==> src/rtl/uart_rx16_if.sv <==
// Receive-side bundle of the 16x-oversampled UART: the line and baud tick in,
// the received byte, its strobe and the status flags out.
interface uart_rx16_if;
    logic       enable;
    logic       ser_in;
    logic [7:0] dout_byte;
    logic       dout_rdy;
    logic       frame_err;
    logic       rx_busy;

    // master drives the line and the baud tick; slave is the receiver
    modport master (
        output enable,
        output ser_in,
        input  dout_byte,
        input  dout_rdy,
        input  frame_err,
        input  rx_busy
    );

    modport slave (
        input  enable,
        input  ser_in,
        output dout_byte,
        output dout_rdy,
        output frame_err,
        output rx_busy
    );
endinterface

==> src/rtl/uart_rx16.sv <==
// 8N1 UART receiver with 16x oversampling: start bit validated mid-bit,
// data and stop bits sampled one full bit period apart from there.
module uart_rx16 #(
    parameter int unsigned MID_SAMPLE = 7
) (
    input  logic         clk,
    input  logic         rst_din_rdy,
    uart_rx16_if.slave   rx
);
    localparam logic [3:0] MID_SC = 4'(MID_SAMPLE);

    typedef enum logic [2:0] {
        IDLE      = 3'd0,
        START     = 3'd1,
        DATA      = 3'd2,
        STOP      = 3'd3,
        WAIT_HIGH = 3'd4
    } state_t;

    state_t     state_q;
    logic [3:0] sc_q;
    logic [2:0] bc_q;
    logic [7:0] shift_q;
    logic [7:0] dout_byte_q;
    logic       dout_rdy_q;
    logic       frame_err_q;
    logic       sync1_q;
    logic       rx_s_q;

    // Two-flop synchronizer; reset to the idle (high) line level
    always_ff @(posedge clk or posedge rst_din_rdy) begin
        if (rst_din_rdy) begin
            sync1_q <= 1'b1;
            rx_s_q  <= 1'b1;
        end else begin
            sync1_q <= rx.ser_in;
            rx_s_q  <= sync1_q;
        end
    end

    always_ff @(posedge clk or posedge rst_din_rdy) begin
        if (rst_din_rdy) begin
            state_q     <= IDLE;
            sc_q        <= 4'd0;
            bc_q        <= 3'd0;
            shift_q     <= 8'h00;
            dout_byte_q <= 8'h00;
            dout_rdy_q  <= 1'b0;
            frame_err_q <= 1'b0;
        end else begin
            dout_rdy_q <= 1'b0;
            unique case (state_q)
                IDLE: begin
                    if (!rx_s_q) begin
                        state_q <= START;
                        sc_q    <= 4'd0;
                        bc_q    <= 3'd0;
                    end
                end
                START: begin
                    if (rx.enable) begin
                        if (sc_q == MID_SC) begin
                            sc_q    <= 4'd0;
                            state_q <= rx_s_q ? IDLE : DATA;
                        end else begin
                            sc_q <= sc_q + 4'd1;
                        end
                    end
                end
                DATA: begin
                    if (rx.enable) begin
                        sc_q <= sc_q + 4'd1;
                        if (sc_q == 4'd15) begin
                            shift_q <= {rx_s_q, shift_q[7:1]};
                            bc_q    <= bc_q + 3'd1;
                            if (bc_q == 3'd7) begin
                                state_q <= STOP;
                            end
                        end
                    end
                end
                STOP: begin
                    if (rx.enable) begin
                        sc_q <= sc_q + 4'd1;
                        if (sc_q == 4'd15) begin
                            if (rx_s_q) begin
                                dout_byte_q <= shift_q;
                                dout_rdy_q  <= 1'b1;
                                frame_err_q <= 1'b0;
                                state_q     <= IDLE;
                            end else begin
                                frame_err_q <= 1'b1;
                                state_q     <= WAIT_HIGH;
                            end
                        end
                    end
                end
                WAIT_HIGH: begin
                    // a held-low (break) line must not look like a new start bit
                    if (rx_s_q) begin
                        state_q <= IDLE;
                    end
                end
                default: begin
                    state_q <= IDLE;
                end
            endcase
        end
    end

    assign rx.dout_byte = dout_byte_q;
    assign rx.dout_rdy  = dout_rdy_q;
    assign rx.frame_err = frame_err_q;
    assign rx.rx_busy   = (state_q != IDLE);

endmodule

==> src/flat_wrapper.sv <==
// flat-port wrapper written by rule: the top's interface ports become plain ports
module uart_rx16_flat 
#(
    parameter int unsigned MID_SAMPLE = 7
)
  (clk, rst_din_rdy, rx_enable, rx_ser_in, rx_dout_byte, rx_dout_rdy, rx_frame_err, rx_rx_busy);
  uart_rx16_if rx_i ();
  input  logic clk;
  input  logic rst_din_rdy;
  input wire logic [$bits(rx_i.enable)-1:0] rx_enable;
  input wire logic [$bits(rx_i.ser_in)-1:0] rx_ser_in;
  output wire logic [$bits(rx_i.dout_byte)-1:0] rx_dout_byte;
  output wire logic [$bits(rx_i.dout_rdy)-1:0] rx_dout_rdy;
  output wire logic [$bits(rx_i.frame_err)-1:0] rx_frame_err;
  output wire logic [$bits(rx_i.rx_busy)-1:0] rx_rx_busy;
  assign rx_i.enable = rx_enable;
  assign rx_i.ser_in = rx_ser_in;
  assign rx_dout_byte = rx_i.dout_byte;
  assign rx_dout_rdy = rx_i.dout_rdy;
  assign rx_frame_err = rx_i.frame_err;
  assign rx_rx_busy = rx_i.rx_busy;
  uart_rx16 #(.MID_SAMPLE(MID_SAMPLE)) u_core (.clk(clk), .rst_din_rdy(rst_din_rdy), .rx(rx_i));
endmodule
==> config.mk <==
export PLATFORM = ihp-sg13g2
export DESIGN_NAME = uart_rx16_flat
export DESIGN_NICKNAME = d
export VERILOG_FILES = /design/src/rtl/uart_rx16_if.sv /design/src/rtl/uart_rx16.sv /design/src/flat_wrapper.sv
export SDC_FILE = /design/constraint.sdc
export NUM_CORES = 1
export LEC_CHECK = 0
export BUFFER_PORTS_ARGS = -buffer_cell sg13g2_buf_2
export CAP_MARGIN = 20
export CORE_MARGIN = 30
export CORE_UTILIZATION = 57
export CTS_CLUSTER_SIZE = 5
export DETAILED_ROUTE_END_ITERATION = 7
export PLACE_DENSITY = 0.8
export SLEW_MARGIN = 20
export SYNTH_ARGS = -nofsm -noshare
export SYNTH_HDL_FRONTEND = slang
export SYNTH_SLANG_ARGS = --single-unit
==> constraint.sdc <==
create_clock -name clk -period 1.65 [get_ports clk]
set_input_delay 0.165 -clock clk [delete_from_list [all_inputs] [get_ports clk]]
set_output_delay 0.165 -clock clk [all_outputs]
set_load 0.01 [all_outputs]
==> results of run 1 <==
registers in the layout (all words and copies together) (netlist names):
| signal | flops |
|---|---|
| u_core.sc_q | 4 |
| u_core.bc_q | 3 |
| u_core.shift_q | 8 |
| u_core.rx_s_q | 1 |
| u_core.rx.dout_byte | 8 |
| u_core.rx.frame_err | 1 |
| u_core.state_q | 3 |
| u_core.sync1_q | 1 |
| u_core.rx.dout_rdy | 1 |
per-stage QoR:
step,std cells,power (µW),hold WS (ns),worst slack [ns]
final,156,1850,0.0454,0.269
after CTS,156,1850,0.0382,0.278
after floorplan,124,1480,0.184,0.438
after detailed placement,145,1590,0.190,0.271
after global routing,156,1940,0.0132,0.149
after global placement,145,1570,0.187,0.310
cell type report:
class	count	area [µm²]	share of cell area [%]
Sequential cell	30	1470	53.1
Multi-Input combinational cell	80	940	34.0
Timing Repair Buffer	26	214	7.74
Clock buffer	9	81.6	2.95
Inverter	9	49.0	1.77
Clock inverter	2	10.9	0.394
report_power, final:
part / internal (µW) / total, µW / switching, µW
sequential: 1150 / 1230 / 84.6
clock: 110 / 267 / 157
combinational: 163 / 349 / 186
final timing paths:
| check | end | slack, ns | startpoint |
|---|---|---|---|
| min in group asynchronous | u_core.shift_q[3] | 0.28 | rst_din_rdy |
| worst max-delay path | u_core.rx.dout_byte[5] | 0.27 | u_core.sc_q[1] |
| max in group asynchronous | u_core.bc_q[1] | 1.06 | rst_din_rdy |
| worst min-delay path | u_core.sync1_q | 0.05 | rx_ser_in |
| worst min register to register | u_core.rx_s_q | 0.20 | u_core.sync1_q |
| worst max register to register | u_core.rx.dout_byte[5] | 0.27 | u_core.sc_q[1] |
Yosys cell counts, drive strengths merged:
cell	number
nand4	6
nor2	8
a21o	4
nand2	5
nor4	3
xor2	1
dfrbpq	30
and2	1
nor2b	1
nand3	4
inv	9
nand2b	2
o21ai	9
a21oi	7
mux2	18
a22oi	3
buf	5
nor3	3
or2	1
nand3b	1
or3	1
and4	2
kinds of logic after synthesis:
kind of cell,Yosys count,synth area share (%)
AOI/OAI and AO/OA,23,9.15
DFF,30,58.9
buffers and inverters,14,3.49
xor gates and xnor gates,1,0.581
and+or+nand+nor,38,14.8
muxes,18,13.2
layer usage:
layer | vias up | global-route usage, % | routed length, µm
Metal5 | - | 0 | 5
Metal2 | 500 | 9.19 | 2140
Metal4 | 2 | 0.0292 | 125
Metal3 | 31 | 5.79 | 1760
Metal1 | 532 | - | -
==> flow_summary.toml, run 1 <==
[sta]
worstMarginPinSlew_ns = 0.233
grt_setup_unrepaired = "no"
finalHoldViolCount = 0
final.setup_skew_ns = 0.00593
fin_tns_setup_ns = 0
slew-limit-headroom_pct = 90.7
drv_fanout = 0
setup_viol = 0
timing.fmax_ghz = 0.724
fin_crit_sh_pct = 83.7
drv_slew = 0
min_period_ns = 1.38

[drt]
drt_wl_total_um = 4030
drt_iter0_markers = 100
viasPerCell = 6.83
drt_pass1_iterations = 4
dr_total_vias = 1065
postRouteAntennaNets = 0
wl_per_cell_um = 25.8
drc = 0

[grt]
grt_overflow = 0
grt_max_degree = 9
track_usage_pct = 3.66
grt_pass1_vias = 1066
grt_pass1_wl_um = 6490
antenna_found_initial = 0

[worst_hold_path]
min_path_cells = 2
min_path_type = "in -> reg"

[clock_network]
ctsHoldBuffers = 0
cts_tree = "done"
cts_resized = 0
cts.sinks = 30
root_buffer = "buf_2"
ctsLongestPathBuffers = 2
clk_latency_ns = 0.22
cts.htree.levels = 3
cts_setup_buffers = 0
cts_buffers = 9
clk_pin_slew_ns = 0.05

[finish]
fillers = 200
final_cell_mix = "30 x dfrbpq_1, 23 x buf_2, 17 x mux2_1, 12 x buf_1, 11 x inv_1"
final_cell_area_um2 = 2770
drive_above_1_share_pct = 16.7
fin_util_pct = 65.4
layout_commonest_cell = "dfrbpq_1"
nNetsFinal = 160
area_growth_pct = 10.8
diodes = 0

[synthesis]
syn_avg_cell_area_um2 = 20.1
synth_cell_types = 25
synth_top_cell_by_area = "dfrbpq_1"
yosys_warnings = 1
synthCells = 124
synth_seq_cells = 30
synth-seq-area-share_pct = 58.9
ys_top_cells_by_area = "dfrbpq_1 59%, mux2_1 12%, o21ai_1 3.3%, nand4_1 2.6%, a21oi_1 2.5%"
syn-num-nets = 128
synth_area_um2 = 2500
synth_top_area_share_pct = 58.9

[die]
die_x_um = 126
start_util_pct = 59.1
ios = 15
nWellTaps = 0
rows = 17
core_area_um2 = 4230
die_area_um2 = 15900
die_height_um = 126

[setup_path]
critPathMaxStageDelay_ns = 0.26
reg2reg_depth = 5
critPathSlowestCell = "dfrbpq_1"
critPathMaxFanout = 8
crit_buf_inv = 1
end_kind = "flop"
cp.required_ns = 1.76
arrival_ns = 1.49
path_cells = "and4_1 -> nand4_1 -> nor2_1 -> buf_1 -> mux2_1"
critical_path.top_delay_family = "simple AND/OR/NAND/NOR gates"
cp_num_cells = 5
path_class = "reg -> reg"
startpoint_type = "flop"

[status]
status = "finished, final reports clean"

[place]
gp_congestion = 0.505
dpl.hpwl_um = 3040
place_area_um2 = 2670
port_buffers = 14

[power]
power_density_nw_per_um2 = 669
power.leakage_uw = 0.105
vdd_drop_max_v = 0.00849

[run]
drv_cap = 0
Note: power is estimated with default switching activity, not from simulation.
==> run 2: changes to the inputs <==
==> constraint.sdc (replaced) <==
create_clock -name clk -period 1.4 [get_ports clk]
set_input_delay 0.14 -clock clk [delete_from_list [all_inputs] [get_ports clk]]
set_output_delay 0.14 -clock clk [all_outputs]
set_load 0.01 [all_outputs]
==> run 2 against run 1 <==
  * Routed wire length fell by 3.8%
  * Critical endpoint is now u_core.rx.dout_byte[1]
  * Global-route usage fell by 0.11 points
  * Combinational power rose by 16%
  * Via count fell by 7.6%
  * Register-to-register slack got worse by 0.18 ns
  * Die area did not move
  * Sequential power rose by 18%
  * Clock-buffer cell count did not move
==> flow_summary.toml, run 2 (same netlist as run 1, synthesis figures left out) <==
[finish]
layout_commonest_cell = "dfrbpq_1"
nNetsFinal = 162
area_growth_pct = 11.8
diodes = 0
drive_above_1_share_pct = 17.1
final_cell_mix = "30 x dfrbpq_1, 24 x buf_2, 17 x mux2_1, 12 x buf_1, 11 x inv_1"

[clock_network]
cts_tree = "done"
ctsLongestPathBuffers = 2
clk_latency_ns = 0.23
cts_buffers = 9
cts_resized = 0
cts.htree.levels = 3
cts.sinks = 30
ctsHoldBuffers = 0
root_buffer = "buf_2"
cts_setup_buffers = 0
clk_pin_slew_ns = 0.05

[sta]
setup_viol = 0
slew-limit-headroom_pct = 90.8
final.setup_skew_ns = 0.00789
min_period_ns = 1.31
finalHoldViolCount = 0
drv_fanout = 0
timing.fmax_ghz = 0.761
holdWs_ns = 0.212
drv_slew = 0
worstMarginPinSlew_ns = 0.230
grt_setup_unrepaired = "no"
fin_crit_sh_pct = 93.9
fin_tns_setup_ns = 0

[power]
power_density_nw_per_um2 = 775
vdd_drop_max_v = 0.00529
internal_power_uw = 1680
p_sw_share_pct = 22.3
power.leakage_uw = 0.103
p_comb_share_pct = 18.7
switching_power_uw = 483
p_clk_share_pct = 14.3
power.share.sequential_pct = 67.1

[grt]
use_metal2_pct = 9.02
grt_overflow = 0
grt_pass1_vias = 1009
grt.metal4_usage_pct = 0
grt_max_degree = 9
antenna_found_initial = 0
grtUsagemetal3_pct = 5.54
top_usage_layer = "Metal2"
grt_pass1_wl_um = 6170
track_usage_pct = 3.55

[drt]
dr_total_vias = 984
drt_iter0_markers = 83
postRouteAntennaNets = 0
wl_per_cell_um = 24.5
drc = 0
drt_wl_total_um = 3870
drt_pass1_iterations = 4
viasPerCell = 6.23

[place]
port_buffers = 14
gp_congestion = 0.505
dpl.hpwl_um = 2970

[setup_path]
arrival_ns = 1.42
critPathSlowestCell = "dfrbpq_1"
reg2reg_depth = 5
path_cells = "and4_1 -> nand4_1 -> nor2_1 -> buf_1 -> mux2_1"
startpoint_type = "flop"
end_kind = "flop"
regToRegSetupSlack_ns = 0.09
r2r-end = "u_core.rx.dout_byte[1]"
cp.required_ns = 1.51
path_class = "reg -> reg"
critPathMaxFanout = 8
r2r_start = "u_core.sc_q[1]"
critPathMaxStageDelay_ns = 0.25

[die]
rows = 17
nWellTaps = 0
die_height_um = 126
die_x_um = 126
ios = 15
core_area_um2 = 4230
start_util_pct = 59.1
die_area_um2 = 15900

[status]
status = "finished, final reports clean"

[run]
drv_cap = 0

[worst_hold_path]
hp-start = "u_core.sync1_q"
min_path_type = "reg -> reg"
worst_hold_path.endpoint = "u_core.rx_s_q"
min_path_cells = 0
-- run 2: cell count changes in the layout (fill, tap and decap cells not counted) --
cell           before  now
buf_2              23   24
dlygate4sd3_1       0    1
-- run 2: metrics by stage --
stage / setup slack (ns) / cells / instance area [µm²] / total power (µW) / utilization [%]
2_1_floorplan: 0.188 / 124 / 2500 / 1740 / -
3_3_place_gp: 0.159 / 146 / 2680 / 1850 / 63.5
3_5_place_dp: 0.109 / 146 / 2680 / 1870 / 63.5
4_1_cts: 0.107 / 157 / 2770 / 2170 / 65.7
5_1_grt: 0.000758 / 158 / 2790 / 2270 / 66.0
6_report: 0.0860 / 158 / 2790 / 2160 / 66.0
-- run 2: how the worst max path moves through the flow --
stage	startpoint	end	slack, ns	cells after the start
5_1_grt	u_core.sc_q[1]	u_core.rx.dout_byte[1]	0.0008	5
6_report	u_core.sc_q[1]	u_core.rx.dout_byte[1]	0.09	5
3_5_place_dp	rx_enable	u_core.rx.dout_byte[1]	0.11	6
3_3_place_gp	rx_enable	u_core.rx.dout_byte[6]	0.16	6
4_1_cts	u_core.sc_q[1]	u_core.rx.dout_byte[1]	0.11	5
2_1_floorplan	u_core.sc_q[1]	u_core.shift_q[0]	0.19	3
-- run 2: power by group through the flow --
stage	Sequential [µW]	Clock, µW	Combinational (µW)
final	1450	309	404
after detailed placement	1470	0	402
after global placement	1460	0	387
after floorplan	1440	0	300
after CTS	1450	318	403
after global routing	1460	354	453
-- run 2: worst max-delay path: cells and delay by family, from the launching register on --
family,cells,cell delay [ns]
DFF,1,0.25
buffers and inverters,1,0.23
and+or+nand+nor,3,0.51
muxes,1,0.22
-- run 2: per-layer routing --
layer   routed length (µm)  up-vias  part of all wire [%]
Metal1                   -      534                     -
Metal4                  30        0                  0.77
Metal2                2150      442                    56
Metal5                   0        -                     0
Metal3                1690        8                    44
-- run 2: area by class of cell --
| class | count | area (µm²) |
|---|---|---|
| clock inverter | 2 | 10.9 |
| fill | 214 | 1440 |
| sequential | 30 | 1470 |
| clock buffer | 9 | 81.6 |
| inverter | 9 | 49.0 |
| timing repair buffer | 28 | 240 |
| multi-input combinational | 80 | 940 |
==> run 3: changes to the inputs <==
--- a/config.mk
+++ b/config.mk
@@ -7,11 +7,12 @@
 export LEC_CHECK = 0
 export BUFFER_PORTS_ARGS = -buffer_cell sg13g2_buf_2
 export CAP_MARGIN = 20
+export CORE_ASPECT_RATIO = 1.2
 export CORE_MARGIN = 30
-export CORE_UTILIZATION = 57
+export CORE_UTILIZATION = 40
 export CTS_CLUSTER_SIZE = 5
 export DETAILED_ROUTE_END_ITERATION = 7
-export PLACE_DENSITY = 0.8
+export REMOVE_ABC_BUFFERS = 1
 export SLEW_MARGIN = 20
 export SYNTH_ARGS = -nofsm -noshare
 export SYNTH_HDL_FRONTEND = slang
==> run 3 against run 2 <==
  * Sequential share of layout area is 0.84 points lower
  * Critical path type unchanged
  * Final cell count is 0.63% higher
  * Critical path depth stayed put
  * Combinational power is 1% lower
  * Global-route usage is 0.49 points lower
  * Final area is 1.6% higher
  * Die area is 22% higher
  * Routed wire length is 4.6% higher
  * Fmax is 6.5% higher
  * Clock power is 42% higher
  * Clock-buffer cell count stayed put
==> flow_summary.toml, run 3 (same netlist as run 1, synthesis figures left out) <==
[sta]
min_period_ns = 1.23
timing.fmax_ghz = 0.810
finalHoldViolCount = 0
drv_slew = 0
holdWs_ns = 0.0288
drv_fanout = 0
setup_viol = 0
fin_crit_sh_pct = 88.1
final.setup_skew_ns = 0.00530
slew-limit-headroom_pct = 90.6
fin_tns_setup_ns = 0
grt_setup_unrepaired = "no"
worstMarginPinSlew_ns = 0.237

[drt]
drt_iter0_markers = 53
viasPerCell = 6.45
postRouteAntennaNets = 0
wl_metal2_um = 2160
dr_wl_metal4_um = 161
drt_wl_total_um = 4050
drt_pass1_iterations = 4
dr_wl_metal3_um = 1730
wl_per_cell_um = 25.5
drc = 0
dr_total_vias = 1026

[die]
ios = 15
rows = 22
nWellTaps = 0
die_height_um = 147
die_area_um2 = 19400
die_x_um = 132
start_util_pct = 42.0
core_area_um2 = 5950

[clock_network]
cts.sinks = 30
root_buffer = "buf_4"
ctsLongestPathBuffers = 2
clk_pin_slew_ns = 0.04
cts_buffers = 9
ctsHoldBuffers = 0
cts.htree.levels = 3
clk_latency_ns = 0.22
cts_tree = "done"
cts_resized = 0
cts_setup_buffers = 0

[status]
status = "finished, final reports clean"

[run]
drv_cap = 0

[setup_path]
critPathSlowestCell = "dfrbpq_1"
r2r_start = "u_core.sc_q[1]"
regToRegSetupSlack_ns = 0.17
path_class = "reg -> reg"
critPathMaxFanout = 8
path_cells = "and4_1 -> nand4_1 -> nor2_1 -> buf_1 -> mux2_1"
endpoint = "u_core.rx.dout_byte[1]"
end_kind = "flop"
startpoint = "u_core.sc_q[1]"
critPathMaxStageDelay_ns = 0.26
arrival_ns = 1.33
cp.required_ns = 1.50
reg2reg_depth = 5
r2r-end = "u_core.rx.dout_byte[1]"
startpoint_type = "flop"

[place]
port_buffers = 14
gp_congestion = 0.494
place_area_um2 = 2690
dpl.hpwl_um = 3070

[finish]
fillers = 355
layout_commonest_cell = "dfrbpq_1"
final_cell_area_um2 = 2840
area_growth_pct = 13.6
final_cell_mix = "30 x dfrbpq_1, 17 x mux2_1, 15 x buf_1, 14 x buf_2, 11 x inv_1"
nNetsFinal = 163
drive_above_1_share_pct = 16.4
diodes = 0

[worst_hold_path]
min_path_type = "in -> reg"

[grt]
grt_pass1_vias = 1008
grt.metal4_usage_pct = 0
grt_pass1_wl_um = 6420
track_usage_pct = 3.05
grt_max_degree = 9
use_metal2_pct = 7.80
grt_overflow = 0
top_usage_layer = "Metal2"
antenna_found_initial = 0
grtUsagemetal3_pct = 4.75

[power]
power_density_nw_per_um2 = 809
vdd_drop_max_v = 0.00344
power.leakage_uw = 0.206
[run 3: changes by cell type in the layout (fill, tap and decap cells not counted)]
cell           before  now
buf_2              24   14
buf_4               0    9
dlygate4sd3_1       1    0
buf_1              12   15
[run 3: per-stage QoR]
step | std cells | utilization (%) | power (µW) | setup slack (ns)
after CTS | 159 | 47.7 | 2320 | 0.165
final | 159 | 47.7 | 2290 | 0.166
after floorplan | 119 | - | 1730 | 0.0842
after detailed placement | 148 | 45.3 | 1870 | 0.177
after global placement | 148 | 45.3 | 1850 | 0.217
after global routing | 159 | 47.7 | 2410 | 0.0697
[run 3: power breakdown]
part	internal [µW]	switching (µW)	total, µW
Combinational	193	206	399
Clock	239	200	439
Sequential	1360	97.5	1460
[run 3: cell type report]
| cell class | instances | area (µm²) | share of cell area (%) |
|---|---|---|---|
| Timing Repair Buffer | 29 | 236 | 8.32 |
| Clock buffer | 9 | 131 | 4.61 |
| Multi-Input combinational cell | 80 | 940 | 33.1 |
| Sequential cell | 30 | 1470 | 51.8 |
| Inverter | 9 | 49.0 | 1.73 |
| Clock inverter | 2 | 10.9 | 0.384 |
[run 3: how the worst min path moves through the flow]
stage / from / endpoint / cells past startpoint
floorplan: u_core.sync1_q / u_core.rx_s_q / 0
global placement: u_core.sync1_q / u_core.rx_s_q / 0
detailed placement: u_core.sync1_q / u_core.rx_s_q / 0
CTS: rx_ser_in / u_core.sync1_q / 2
global route: rx_ser_in / u_core.sync1_q / 2
finish: rx_ser_in / u_core.sync1_q / 2
[run 3: worst max-delay path, delay by kind of cell, from the launching register on]
| family | cells | cell delay, ns |
|---|---|---|
| flip-flops | 1 | 0.26 |
| AND/OR/NAND/NOR | 3 | 0.50 |
| buffers and inverters | 1 | 0.17 |
| multiplexers | 1 | 0.19 |
[run 3: routing by layer]
metal	vias to the layer above	part of all wire, %
Metal5	-	0
Metal3	38	43
Metal1	534	-
Metal2	454	53
Metal4	0	4.0
